==> config.mk <==
export PLATFORM = ihp-sg13g2
export DESIGN_NAME = fnd_scan_controller_flat
export DESIGN_NICKNAME = d
export VERILOG_FILES = /design/src/rtl/fnd_scan_if.sv /design/src/rtl/fnd_scan_controller.sv /design/src/flat_wrapper.sv
export SDC_FILE = /design/constraint.sdc
export NUM_CORES = 1
export LEC_CHECK = 0
export ABC_AREA = 1
export BUFFER_PORTS_ARGS = -buffer_cell sg13g2_buf_1
export CAP_MARGIN = 10
export CORE_UTILIZATION = 55
export CTS_CLUSTER_SIZE = 5
export DETAILED_ROUTE_END_ITERATION = 8
export PLACE_DENSITY = 0.74
export REMOVE_ABC_BUFFERS = 1
export SETUP_SLACK_MARGIN = 0.05
export SLEW_MARGIN = 20
export SYNTH_ARGS = -nofsm -noshare
export SYNTH_HDL_FRONTEND = slang
export SYNTH_SLANG_ARGS = --single-unit
==> constraint.sdc <==
create_clock -name i_clk -period 2.6 [get_ports i_clk]
set_clock_uncertainty 0.2 [all_clocks]
set_input_delay 0.52 -clock i_clk [delete_from_list [all_inputs] [get_ports i_clk]]
set_output_delay 0.52 -clock i_clk [all_outputs]
set_load 0.005 [all_outputs]
==> src/rtl/fnd_scan_if.sv <==
// Bus between an FND value producer and the scan controller.
// i_load is a request that is taken on a clock edge only while o_busy is low; while busy it is dropped, not queued.
interface fnd_scan_if;
  logic [13:0] i_value;
  logic        i_load;
  logic        i_blank_lz;
  logic        o_busy;
  logic        o_overflow;
  logic [1:0]  o_digitSelect;
  logic [3:0]  o_value;
  logic        o_en;

  modport master (
    output i_value, i_load, i_blank_lz,
    input  o_busy, o_overflow, o_digitSelect, o_value, o_en
  );

  modport slave (
    input  i_value, i_load, i_blank_lz,
    output o_busy, o_overflow, o_digitSelect, o_value, o_en
  );
endinterface

==> src/rtl/fnd_scan_controller.sv <==
// Binary-to-BCD via sequential double dabble, with a 4-digit time-multiplexed scan
// that drives an FND select/font decoder.
module fnd_scan_controller #(
  parameter int SCAN_DIV = 100000,
  parameter int BIN_W    = 14
) (
  input  logic       i_clk,
  input  logic       i_reset,
  fnd_scan_if.slave  bus,
  output logic [1:0] o_dbg_state
);
  localparam int PW = (SCAN_DIV > 2) ? $clog2(SCAN_DIV) : 1;

  typedef enum logic [1:0] {IDLE, SHIFT, COMMIT} state_t;

  state_t      state_q;
  logic [13:0] bin_q;
  logic [15:0] bcd_q;
  logic [3:0]  cnt_q;
  logic        ovf_pend_q;
  logic        busy_q;
  logic        ovf_q;
  logic [15:0] disp_q;
  logic [PW-1:0] presc_q;
  logic [1:0]  digit_q;
  logic        blank_q;

  logic [13:0] value_sat;
  logic [14:0] bcd_adj;
  logic [3:1]  nz;
  logic [3:0]  lead;

  assign value_sat = (bus.i_value > 14'd9999) ? 14'd9999 : bus.i_value;

  // Nibble 3 never exceeds 4 before a shift (final value <= 9), so it needs no adjust.
  always_comb begin
    bcd_adj = bcd_q[14:0];
    for (int k = 0; k < 3; k++) begin
      if (bcd_q[4*k +: 4] >= 4'd5) bcd_adj[4*k +: 4] = bcd_q[4*k +: 4] + 4'd3;
    end
  end

  always_ff @(posedge i_clk or posedge i_reset) begin
    if (i_reset) begin
      state_q    <= IDLE;
      bin_q      <= '0;
      bcd_q      <= '0;
      cnt_q      <= '0;
      ovf_pend_q <= 1'b0;
      busy_q     <= 1'b0;
      ovf_q      <= 1'b0;
      disp_q     <= '0;
    end else begin
      case (state_q)
        IDLE: begin
          if (bus.i_load) begin
            bin_q      <= value_sat;
            bcd_q      <= '0;
            cnt_q      <= 4'(BIN_W);
            ovf_pend_q <= (bus.i_value > 14'd9999);
            busy_q     <= 1'b1;
            state_q    <= SHIFT;
          end
        end
        SHIFT: begin
          bcd_q <= {bcd_adj, bin_q[13]};
          bin_q <= {bin_q[12:0], 1'b0};
          cnt_q <= cnt_q - 4'd1;
          if (cnt_q == 4'd1) state_q <= COMMIT;
        end
        COMMIT: begin
          disp_q  <= bcd_q;
          ovf_q   <= ovf_pend_q;
          busy_q  <= 1'b0;
          state_q <= IDLE;
        end
        default: state_q <= IDLE;
      endcase
    end
  end

  // Free-running scan; commits do not disturb the digit phase.
  always_ff @(posedge i_clk or posedge i_reset) begin
    if (i_reset) begin
      presc_q <= '0;
      digit_q <= '0;
      blank_q <= 1'b0;
    end else begin
      blank_q <= bus.i_blank_lz;
      if (presc_q == PW'(SCAN_DIV - 1)) begin
        presc_q <= '0;
        digit_q <= digit_q + 2'd1;
      end else begin
        presc_q <= presc_q + 1'b1;
      end
    end
  end

  assign nz   = {disp_q[15:12] != 4'd0, disp_q[11:8] != 4'd0, disp_q[7:4] != 4'd0};
  assign lead = {nz[3], |nz[3:2], |nz[3:1], 1'b1};

  assign bus.o_busy        = busy_q;
  assign bus.o_overflow    = ovf_q;
  assign bus.o_digitSelect = digit_q;
  assign bus.o_value       = disp_q[{digit_q, 2'b00} +: 4];
  assign bus.o_en          = !blank_q || lead[digit_q];
  assign o_dbg_state       = state_q;
endmodule
==> src/flat_wrapper.sv <==
// flat-port wrapper written by rule: the top's interface ports become plain ports
module fnd_scan_controller_flat 
#(
  parameter int SCAN_DIV = 100000,
  parameter int BIN_W    = 14
)
  (i_clk, i_reset, o_dbg_state, bus_i_value, bus_i_load, bus_i_blank_lz, bus_o_busy, bus_o_overflow, bus_o_digitSelect, bus_o_value, bus_o_en);
  fnd_scan_if bus_i ();
  input  logic i_clk;
  input  logic i_reset;
  output logic [1:0] o_dbg_state;
  input wire logic [$bits(bus_i.i_value)-1:0] bus_i_value;
  input wire logic [$bits(bus_i.i_load)-1:0] bus_i_load;
  input wire logic [$bits(bus_i.i_blank_lz)-1:0] bus_i_blank_lz;
  output wire logic [$bits(bus_i.o_busy)-1:0] bus_o_busy;
  output wire logic [$bits(bus_i.o_overflow)-1:0] bus_o_overflow;
  output wire logic [$bits(bus_i.o_digitSelect)-1:0] bus_o_digitSelect;
  output wire logic [$bits(bus_i.o_value)-1:0] bus_o_value;
  output wire logic [$bits(bus_i.o_en)-1:0] bus_o_en;
  assign bus_i.i_value = bus_i_value;
  assign bus_i.i_load = bus_i_load;
  assign bus_i.i_blank_lz = bus_i_blank_lz;
  assign bus_o_busy = bus_i.o_busy;
  assign bus_o_overflow = bus_i.o_overflow;
  assign bus_o_digitSelect = bus_i.o_digitSelect;
  assign bus_o_value = bus_i.o_value;
  assign bus_o_en = bus_i.o_en;
  fnd_scan_controller #(.SCAN_DIV(SCAN_DIV), .BIN_W(BIN_W)) u_core (.i_clk(i_clk), .i_reset(i_reset), .bus(bus_i), .o_dbg_state(o_dbg_state));
endmodule
==> ihp-sg13g2_excerpts/config.mk <==
# From ihp-sg13g2/config.mk (excerpt)
# A value set with ?= is a default, which the design's own settings replace.
export DONT_USE_CELLS += \
sg13g2_lgcp_1 \
sg13g2_sighold \
sg13g2_slgcp_1 \
sg13g2_dfrbp_2
export CORE_MARGIN ?= 17.5
export PLACE_DENSITY ?= 0.65
export MIN_ROUTING_LAYER    ?= Metal2
export MAX_ROUTING_LAYER    ?= Metal5
==> ihp-sg13g2_excerpts/tech.lef <==
# From ihp-sg13g2/lef/sg13g2_tech.lef (excerpt)
LAYER Metal2
  TYPE ROUTING ;
  DIRECTION VERTICAL ;
  PITCH 0.48 ;
  WIDTH 0.20 ;
END Metal2
LAYER Metal3
  TYPE ROUTING ;
  DIRECTION HORIZONTAL ;
  PITCH 0.42 ;
  WIDTH 0.20 ;
END Metal3
LAYER Metal4
  TYPE ROUTING ;
  DIRECTION VERTICAL ;
  PITCH 0.48 ;
  WIDTH 0.20 ;
END Metal4
LAYER Metal5
  TYPE ROUTING ;
  DIRECTION HORIZONTAL ;
  PITCH 0.42 ;
  WIDTH 0.20 ;
END Metal5
# From ihp-sg13g2/lef/sg13g2_stdcell.lef (excerpt)
SITE CoreSite
  CLASS CORE ;
  SIZE 0.48 BY 3.78 ;
END CoreSite
==> ihp-sg13g2_excerpts/setRC.tcl <==
# From ihp-sg13g2/setRC.tcl (excerpt)
# Resistance in kohm and capacitance in pF, per um of wire. Final timing uses extracted values instead.
set_layer_rc -layer Metal2 -resistance 2.53519E-03 -capacitance 1.69121E-04
set_layer_rc -layer Metal3 -resistance 1.54329E-03 -capacitance 1.82832E-04
set_layer_rc -layer Metal4 -resistance 6.31424E-04 -capacitance 1.66454E-04
set_layer_rc -layer Metal5 -resistance 6.84051E-04 -capacitance 8.57431E-05
set_wire_rc -signal -resistance 2.07259E-03 -capacitance 1.73072E-04
set_wire_rc -clock -resistance 2.48603E-03 -capacitance 1.44812E-04
==> ihp-sg13g2_excerpts/cells.lib <==
/* Parts of the Liberty data used for synthesis and timing (excerpt, values as in the source).
   Cells: for some kinds of gate, the type with the most instances after synthesis. It also covers
   part of the worst setup path after layout. Some of that path's arcs have their delay table, with
   only the index points near the path's slews and loads. Other cells, attributes and tables are
   omitted. */
/* ihp-sg13g2/lib/sg13g2_stdcell_typ_1p20V_25C.lib */
library (sg13g2_stdcell_typ_1p20V_25C) {
  delay_model : table_lookup;
  capacitive_load_unit (1,pf);
  leakage_power_unit : "1pW";
  time_unit : "1ns";
  voltage_unit : "1V";
  nom_temperature : 25;
  nom_voltage : 1.2;
  operating_conditions (sg13g2_stdcell_typ_1p20V_25C) {
    process : 1;
    temperature : 25;
    voltage : 1.2;
  }
  lu_table_template (TIMING_DELAY_7x7ds1) {
    variable_1 : input_net_transition;
    variable_2 : total_output_net_capacitance;
  }
  cell (sg13g2_buf_1) {
    area : 7.2576;
    pin (X) {
      direction : "output";
      function : "A";
      timing () {
        related_pin : "A";
        timing_sense : positive_unate;
        timing_type : combinational;
        cell_rise (TIMING_DELAY_7x7ds1) {
          index_1 ("0.0186, 0.0966");
          index_2 ("0.0234, 0.039");
          values ( \
            "0.115315, 0.158891", \
            "0.149228, 0.192875" \
          );
        }
        cell_fall (TIMING_DELAY_7x7ds1) {
          index_1 ("0.0186, 0.0966");
          index_2 ("0.001, 0.0234");
          values ( \
            "0.0526983, 0.107891", \
            "0.0854813, 0.142136" \
          );
        }
      }
    }
    pin (A) {
      direction : "input";
      capacitance : 0.00226339;
    }
  }
  cell (sg13g2_dfrbpq_1) {
    area : 48.9888;
    cell_leakage_power : 510.516;
    pin (Q) {
      direction : "output";
      function : "IQ";
      timing () {
        related_pin : "CLK";
        timing_sense : non_unate;
        timing_type : rising_edge;
        cell_rise (TIMING_DELAY_7x7ds1) {
          index_1 ("0.0186, 0.0966, 0.174");
          index_2 ("0.001, 0.0234");
          values ( \
            "0.156312, 0.221556", \
            "0.193883, 0.259702", \
            "0.219552, 0.28525" \
          );
        }
      }
    }
    pin (CLK) {
      direction : "input";
      capacitance : 0.00276968;
    }
    pin (D) {
      direction : "input";
      capacitance : 0.00141962;
    }
    pin (RESET_B) {
      direction : "input";
      capacitance : 0.00508666;
    }
    ff (IQ,IQN) {
      clear : "RESET_B'";
      clocked_on : "CLK";
      next_state : "D";
    }
  }
  cell (sg13g2_inv_1) {
    area : 5.4432;
    cell_leakage_power : 63.0032;
    pin (Y) {
      direction : "output";
      function : "!(A)";
      timing () {
        related_pin : "A";
        timing_sense : negative_unate;
        timing_type : combinational;
        cell_fall (TIMING_DELAY_7x7ds1) {
          index_1 ("0.0186, 0.0966, 0.174, 0.3294");
          index_2 ("0.001, 0.0234");
          values ( \
            "0.0198838, 0.0721482", \
            "0.0396842, 0.11785", \
            "0.0504068, 0.151895", \
            "0.0639681, 0.20284" \
          );
        }
      }
    }
    pin (A) {
      direction : "input";
      capacitance : 0.00286745;
    }
  }
  cell (sg13g2_nand2_1) {
    area : 7.2576;
    cell_leakage_power : 81.2456;
    pin (Y) {
      direction : "output";
      function : "!(A*B)";
    }
    pin (A) {
      direction : "input";
      capacitance : 0.00288593;
    }
    pin (B) {
      direction : "input";
      capacitance : 0.00297812;
    }
  }
  cell (sg13g2_nand4_1) {
    area : 10.8864;
    pin (Y) {
      direction : "output";
      function : "!(A*B*C*D)";
      timing () {
        related_pin : "B";
        timing_sense : negative_unate;
        timing_type : combinational;
        cell_fall (TIMING_DELAY_7x7ds1) {
          index_1 ("0.0186, 0.0966, 0.174");
          index_2 ("0.001, 0.0234");
          values ( \
            "0.0712232, 0.249198", \
            "0.0971045, 0.281225", \
            "0.115536, 0.311595" \
          );
        }
      }
    }
    pin (A) {
      direction : "input";
      capacitance : 0.00287103;
    }
    pin (B) {
      direction : "input";
      capacitance : 0.00301034;
    }
    pin (C) {
      direction : "input";
      capacitance : 0.00302907;
    }
    pin (D) {
      direction : "input";
      capacitance : 0.00299934;
    }
  }
  cell (sg13g2_o21ai_1) {
    area : 9.072;
    pin (Y) {
      direction : "output";
      function : "!((A1+A2)*B1)";
      timing () {
        related_pin : "A2";
        timing_sense : negative_unate;
        timing_type : combinational;
        cell_rise (TIMING_DELAY_7x7ds1) {
          index_1 ("0.0186, 0.0966, 0.174");
          index_2 ("0.001, 0.0234");
          values ( \
            "0.0584838, 0.216364", \
            "0.0878974, 0.251992", \
            "0.108542, 0.286795" \
          );
        }
      }
    }
    pin (A1) {
      direction : "input";
      capacitance : 0.00337155;
    }
    pin (A2) {
      direction : "input";
      capacitance : 0.0033406;
    }
    pin (B1) {
      direction : "input";
      capacitance : 0.00320963;
    }
  }
}
Word level (Yosys, flattened, before mapping)
Index checks and enable logic that the tools add are counted.
{ "op_classes": {"mux": 18, "shifts": 1, "n_reduce_logical": 14, "eq_ne": 6, "magnitude_cmp": 5, "n_addsub": 6} }
{ "op_table": {"columns": ["operator", "count"], "rows": [
  ["case mux 16 bit (2 select lines)", 1],
  ["two-way mux 14 bit", 2],
  ["case mux 14 bit (2 select lines)", 1],
  ["adder 17 x 1 -> 17 bit, second input constant", 1],
  ["equality test 17 bit, second input constant", 1],
  ["two-way mux 17 bit", 1],
  ["two-way mux 16 bit", 1],
  ["two-way mux 4 bit", 4],
  ["indexed part select 16 x 5 -> 4 bit", 1],
  ["> comparator 14 bit, second input constant", 1],
  ["adder 4 x 2 -> 4 bit, second input constant", 3],
  ["greater-or-equal comparator 4 x 3 -> 1 bit, second input constant", 3],
  ["nonzero test 4 bit", 3],
  ["case mux 4 bit (2 select lines)", 1],
  ["AND reduction 2 bit", 4],
  ["equality test 4 x 1 -> 1 bit, second input constant", 1],
  ["two-way mux 2 bit", 2],
  ["case mux 2 bit (2 select lines)", 1],
  ["nonzero test 2 bit", 2],
  ["subtractor 4 x 1 -> 4 bit, second input constant", 1],
  ["less-than comparator 2 x 3 -> 1 bit, second input constant", 1],
  ["OR reduction 3 bit", 1],
  ["adder 2 x 1 -> 2 bit, second input constant", 1],
  ["binary-select mux 1 bit (select 2 bit)", 1],
  ["10 further kinds", 11]
]} }
{ "word_totals": {"regBits": 75, "input_bits": 18, "word_cells": 61} }

Longest topological paths before layout
{ "depth": {"word_depth": 5, "mapped_depth": 9, "mapped_depth_nobuf": 9} }

Worst setup path after synthesis
No wires, ideal clock.
{ "synth_path": {"path_type": "register to register", "startpoint": "register u_core.presc_q[0]", "endpoint": "register u_core.presc_q[16]", "path_slack_ns": 0.989, "path_stages_with_launch": 10, "arrival_ns": 1.292, "required_time_ns": 2.281, "synth_period_minus_slack_ns": 1.611, "n_path_buf": 0, "path_cell_list": "dfrbpq_1 > nand2_2 > nor3_2 > nand4_1 > nor3_2 > nand4_1 > nor3_2 > nand2_2 > nand2_2 > nor2b_2"} }
{ "synth_via": {"elab_chain_cells": 2, "elab_cells_between_ends": 3, "classes_between": "1 x add/sub; 1 x eq/ne; 1 x mux"} }
{ "synth_lines": {"columns": ["item", "line", "rtl"], "rows": [
  ["start, declared", "fnd_scan_controller.sv:24", "logic [PW-1:0] presc_q;"],
  ["start signal, assigned", "fnd_scan_controller.sv:94", "presc_q <= presc_q + 1'b1;"],
  ["adder 17 x 1 -> 17 bit or equality test 17 bit (tied branches)", "fnd_scan_controller.sv:94, fnd_scan_controller.sv:90", null],
  ["two-way mux 17 bit *", "fnd_scan_controller.sv:90", "if (presc_q == PW'(SCAN_DIV - 1)) begin"]
]} }
Every way passes the cells marked *; elsewhere a longest branch is shown, timed or not.
A chain may end at the register's enable or synchronous reset.

Final worst setup path
{ "layout_path": {"startpoint": "register u_core.digit_q[0] (netlist: u_core.bus.o_digitSelect[0])", "endpoint": "output port bus_o_en"} }
{ "layout_via": {"elab_chain_cells": 3} }
{ "layout_lines": {"columns": ["item", "line", "rtl"], "rows": [
  ["start, declared", "fnd_scan_controller.sv:25", "logic [1:0] digit_q;"],
  ["start signal, assigned", "fnd_scan_controller.sv:92", "digit_q <= digit_q + 2'd1;"],
  ["binary-select mux 1 bit (select 2 bit)", "fnd_scan_controller.sv:106", "assign bus.o_en = !blank_q || lead[digit_q];"],
  ["two-way mux 1 bit (not written as such)", "fnd_scan_controller.sv:106", null],
  ["logical OR 1 bit", "fnd_scan_controller.sv:106", null],
  ["end, declared", "flat_wrapper.sv:19", "output wire logic [$bits(bus_i.o_en)-1:0] bus_o_en;"]
]} }
Every way passes these cells. The select of a mux whose other input is x is not followed.

Use of the excerpt's cells after synthesis
{ "synth_cell_usage": {"columns": ["cell_type", "count", "total_area_um2"], "rows": [
  ["dfrbpq_1", 75, 3674.2],
  ["inv_1", 57, 310.3],
  ["nand2_1", 53, 384.7],
  ["o21ai_1", 39, 353.8],
  ["buf_1", 11, 79.8],
  ["nand4_1", 5, 54.4],
  ["other types (17)", 158, 1505.5],
  ["total", 398, 6362.6]
]} }

Slew, load and delay along the final worst setup path
Loads are pin plus wire capacitance. Wire resistance can move a delay away from a plain table lookup.
{ "layout_path_start": {"path_type": "register to output", "launch_clock_arrival_ns": 0.3306} }
{ "layout_arcs": {"columns": ["cell_type", "pins", "edges", "input_wire_delay_ns", "in_slew_ns", "fanout", "load_cap_pF", "cell_delay_ns", "t_out_ns"], "rows": [
  ["dfrbpq_1", "CLK to Q", "rise to rise", 0.0000, 0.0324, 3, 0.0103, 0.1900, 0.5206],
  ["buf_1", "A to X", "rise to rise", 0.0001, 0.0512, 8, 0.0355, 0.1630, 0.6837],
  ["inv_1", "A to Y", "rise to fall", 0.0004, 0.1501, 4, 0.0150, 0.1061, 0.7902],
  ["o21ai_1", "A2 to Y", "fall to rise", 0.0001, 0.0801, 2, 0.0099, 0.1461, 0.9364],
  ["nand4_1", "B to Y", "rise to fall", 0.0001, 0.1334, 1, 0.0032, 0.1241, 1.0607],
  ["buf_1", "A to X", "fall to fall", 0.0000, 0.0844, 1, 0.0089, 0.1003, 1.1610]
]} }
{ "layout_path_end": {"arrival_ns": 1.1611, "required_time_ns": 1.8800, "path_slack_ns": 0.7189} }

==> flow_metrics.tcl <==
set metrics [dict create \
    status "complete, but fails checks" \
    violations "max-fanout violations" \
    htreeDepth 4 \
    grt_usage_pct 7.32 \
    slew_headroom_pct 86.4 \
    p_sw_share_pct 24.2 \
    grt_pass1_wl_mm 16.7 \
    ios 29 \
    n_antenna_cell 0 \
    fp.coreArea_mm2 0.0113 \
    metal3_length_mm 4.59 \
    first_pass_iters 4 \
    post-route-period-util_pct 72.3 \
    finalMaxSlewViolations 0 \
    p_seq_share_pct 59.3 \
    syn_area_mm2 0.00636 \
    cts_buffers 17 \
    setup_violations 0 \
    crit_path_end_kind "output pin" \
    die_x_um 143 \
    root_buffer "buf_4" \
    drv_fanout 1 \
    cts.repair.resized 0 \
    synth_most_common_cell "dfrbpq_1" \
    drc 0 \
    min_period_ns 1.88 \
    timing.fmax_ghz 0.532 \
    place_ws_ns 0.793 \
    tapCellCount 0 \
    clock_latency_ns 0.33 \
    drtAntennaViolNets 0 \
    required_ns 1.88 \
    rsz0062_at_grt "false" \
    synth_top_cell_by_area "dfrbpq_1" \
    grt_pass1_vias 2917 \
    tightest_slew_ns 0.340 \
    yosysWarnings 1 \
    synth.distinct_cells 23 \
    grt_max_degree 17 \
    die-area_mm2 0.0203 \
    p_sw_w 0.000896 \
    path_class "reg2out" \
    drt-metal2-wl_mm 5.09 \
    clkPwrFrac_pct 20.6 \
    gp_congestion 0.514 \
    wl_metal4_um 231 \
    vdd_drop_max_v 0.00890 \
    synth_ff_type "dfrbpq_1" \
    yosysSeqAreaShare_pct 57.7 \
    final_nets 483 \
    rows 28 \
    ys_ff_latch 75 \
    drive_gt1_share_pct 5.34 \
    clkSinkCount 75 \
    vias 2830 \
    cts_tree "built" \
    tns_ns 0 \
    synth_top_cell_area_share_pct 57.7 \
    hold_class "in2reg" \
    io_buffer_count 28 \
    power_density_mw_per_mm2 519 \
    syn_inst 398 \
    wl_per_cell_um 21.2 \
    critPathLaunchType "flip-flop" \
    hold_viol 0 \
    synth_common_cells "dfrbpq_1 (75), inv_1 (57), nand2_1 (53)" \
    reg2regPathDepth 9 \
    hpwl_mm 7.58 \
    setup_ws_ns 0.719 \
    grt_overflow 0 \
    start_util_pct 56.2 \
    cts_hold_buf 0 \
    hold_depth 1 \
    p_leak_nw 302 \
    die_y_um 143 \
    fillers 570 \
    drv_cap 0 \
    antenna_found_initial 0 \
    via_per_inst 6.05 \
    cp_max_fo 8 \
    clkTransAtPathRegs_ns 0.03 \
    worst_ep_arrival_time_ns 1.16 \
    combPwrFrac_pct 20.0 \
    post-cts-setup-buffer-count 0 \
    totalWireLength_mm 9.91 \
    yosys-top-cells-area "dfrbpq_1 (58%), nand2_1 (6.0%), o21ai_1 (5.6%), inv_1 (4.9%), nor2_1 (4.7%)" \
    flow.area_growth_from_synthesis_pct 12.1 \
    avgSynthCellArea_um2 16.0 \
    cts_buffer_depth 2 \
    first_iter_violations 141 \
    internal_power_w 0.00281 \
]
## path summary, 6_finish.rpt
path	startpoint	to	slack, ns
max	u_core.bus.o_digitSelect[0]	bus_o_en	0.72
min reg2reg	u_core.presc_q[1]	u_core.presc_q[1]	0.08
max reg2reg	u_core.presc_q[0]	u_core.presc_q[16]	0.75
max in group asynchronous	i_reset	u_core.bcd_q[9]	1.27
min	bus_i_blank_lz	u_core.blank_q	0.07
min in group asynchronous	i_reset	u_core.ovf_pend_q	0.24
## metal layers
metal,up-vias,part of all wire (%),track usage (%)
Metal1,1517,-,-
Metal2,1265,51,17.9
Metal3,48,46,12.1
Metal4,0,2.3,0
Metal5,-,0,0
## cells in the final DEF, fill, tap and decap left out, types with 2 or more instances in the layout
master | netlist | routed
inv_1 | 57 | 62
a21o_1 | 3 | 3
xor2_1 | 2 | 2
o21ai_1 | 39 | 39
a22oi_1 | 13 | 13
nor3_1 | 5 | 5
nand2b_1 | 7 | 7
buf_1 | 11 | 58
nor3_2 | 3 | 3
xnor2_1 | 6 | 6
nand3b_1 | 5 | 5
buf_8 | 0 | 16
nor2_1 | 41 | 41
nor4_1 | 4 | 4
nand4_1 | 5 | 5
nand3_1 | 31 | 31
nand2_2 | 3 | 3
a21oi_1 | 27 | 27
dfrbpq_1 | 75 | 75
nand2_1 | 53 | 53
nor2b_1 | 5 | 5
## stage by stage
stage	hold slack, ns	std cells	cell area, um^2	power [W]	util [%]
finish	0.0671	468	7130	0.00370	63.0
detailed placement	0.0705	446	6710	0.00296	59.3
floorplan	0.0580	387	6280	0.00269	-
global placement	0.0698	446	6710	0.00294	59.3
CTS	0.0536	468	7130	0.00373	63.0
global route	0.0312	468	7130	0.00392	63.0
## power by group through the flow
| stage | clock network (W) | logic, W | registers (W) |
|---|---|---|---|
| 2_1_floorplan | 0 | 0.000515 | 0.00217 |
| 3_3_place_gp | 0 | 0.000728 | 0.00221 |
| 3_5_place_dp | 0 | 0.000743 | 0.00221 |
| 4_1_cts | 0.000779 | 0.000749 | 0.00220 |
| 5_1_grt | 0.000827 | 0.000858 | 0.00223 |
| 6_report | 0.000764 | 0.000742 | 0.00220 |
## flip-flops by register name (all words and copies together) (netlist names)
name,count
u_core.disp_q,16
u_core.ovf_pend_q,1
u_core.bus.o_digitSelect,2
u_core.bus.o_busy,1
u_core.presc_q,17
u_core.bcd_q,16
u_core.bin_q,14
u_core.bus.o_overflow,1
u_core.o_dbg_state,2
u_core.blank_q,1
u_core.cnt_q,4
## kinds of logic (layout without fill, tap and decap cells)
group,Yosys count,in the layout,synth area share [%]
DFF,75,75,57.7
xor gates and xnor gates,8,8,1.83
muxes,1,1,0.285
AOI/OAI and AO/OA,82,82,12.2
buffers and inverters,68,138,6.13
and+or+nand+nor,164,164,21.8
## worst max-delay path, stage by stage, from the launching register on
cell and delay, ns:
dfrbpq_1 0.19, buf_1 0.16, inv_1 0.11, o21ai_1 0.15
nand4_1 0.12, buf_1 0.10
## final cells by class
type,count,area [um^2],share of cell area [%]
Multi-Input combinational cell,255,2300,32.2
Inverter,57,310,4.35
Clock inverter,5,27.2,0.382
Sequential cell,75,3670,51.5
Timing Repair Buffer,59,430,6.03
Clock buffer,17,392,5.49
Note: power is estimated with default switching activity, not from simulation.
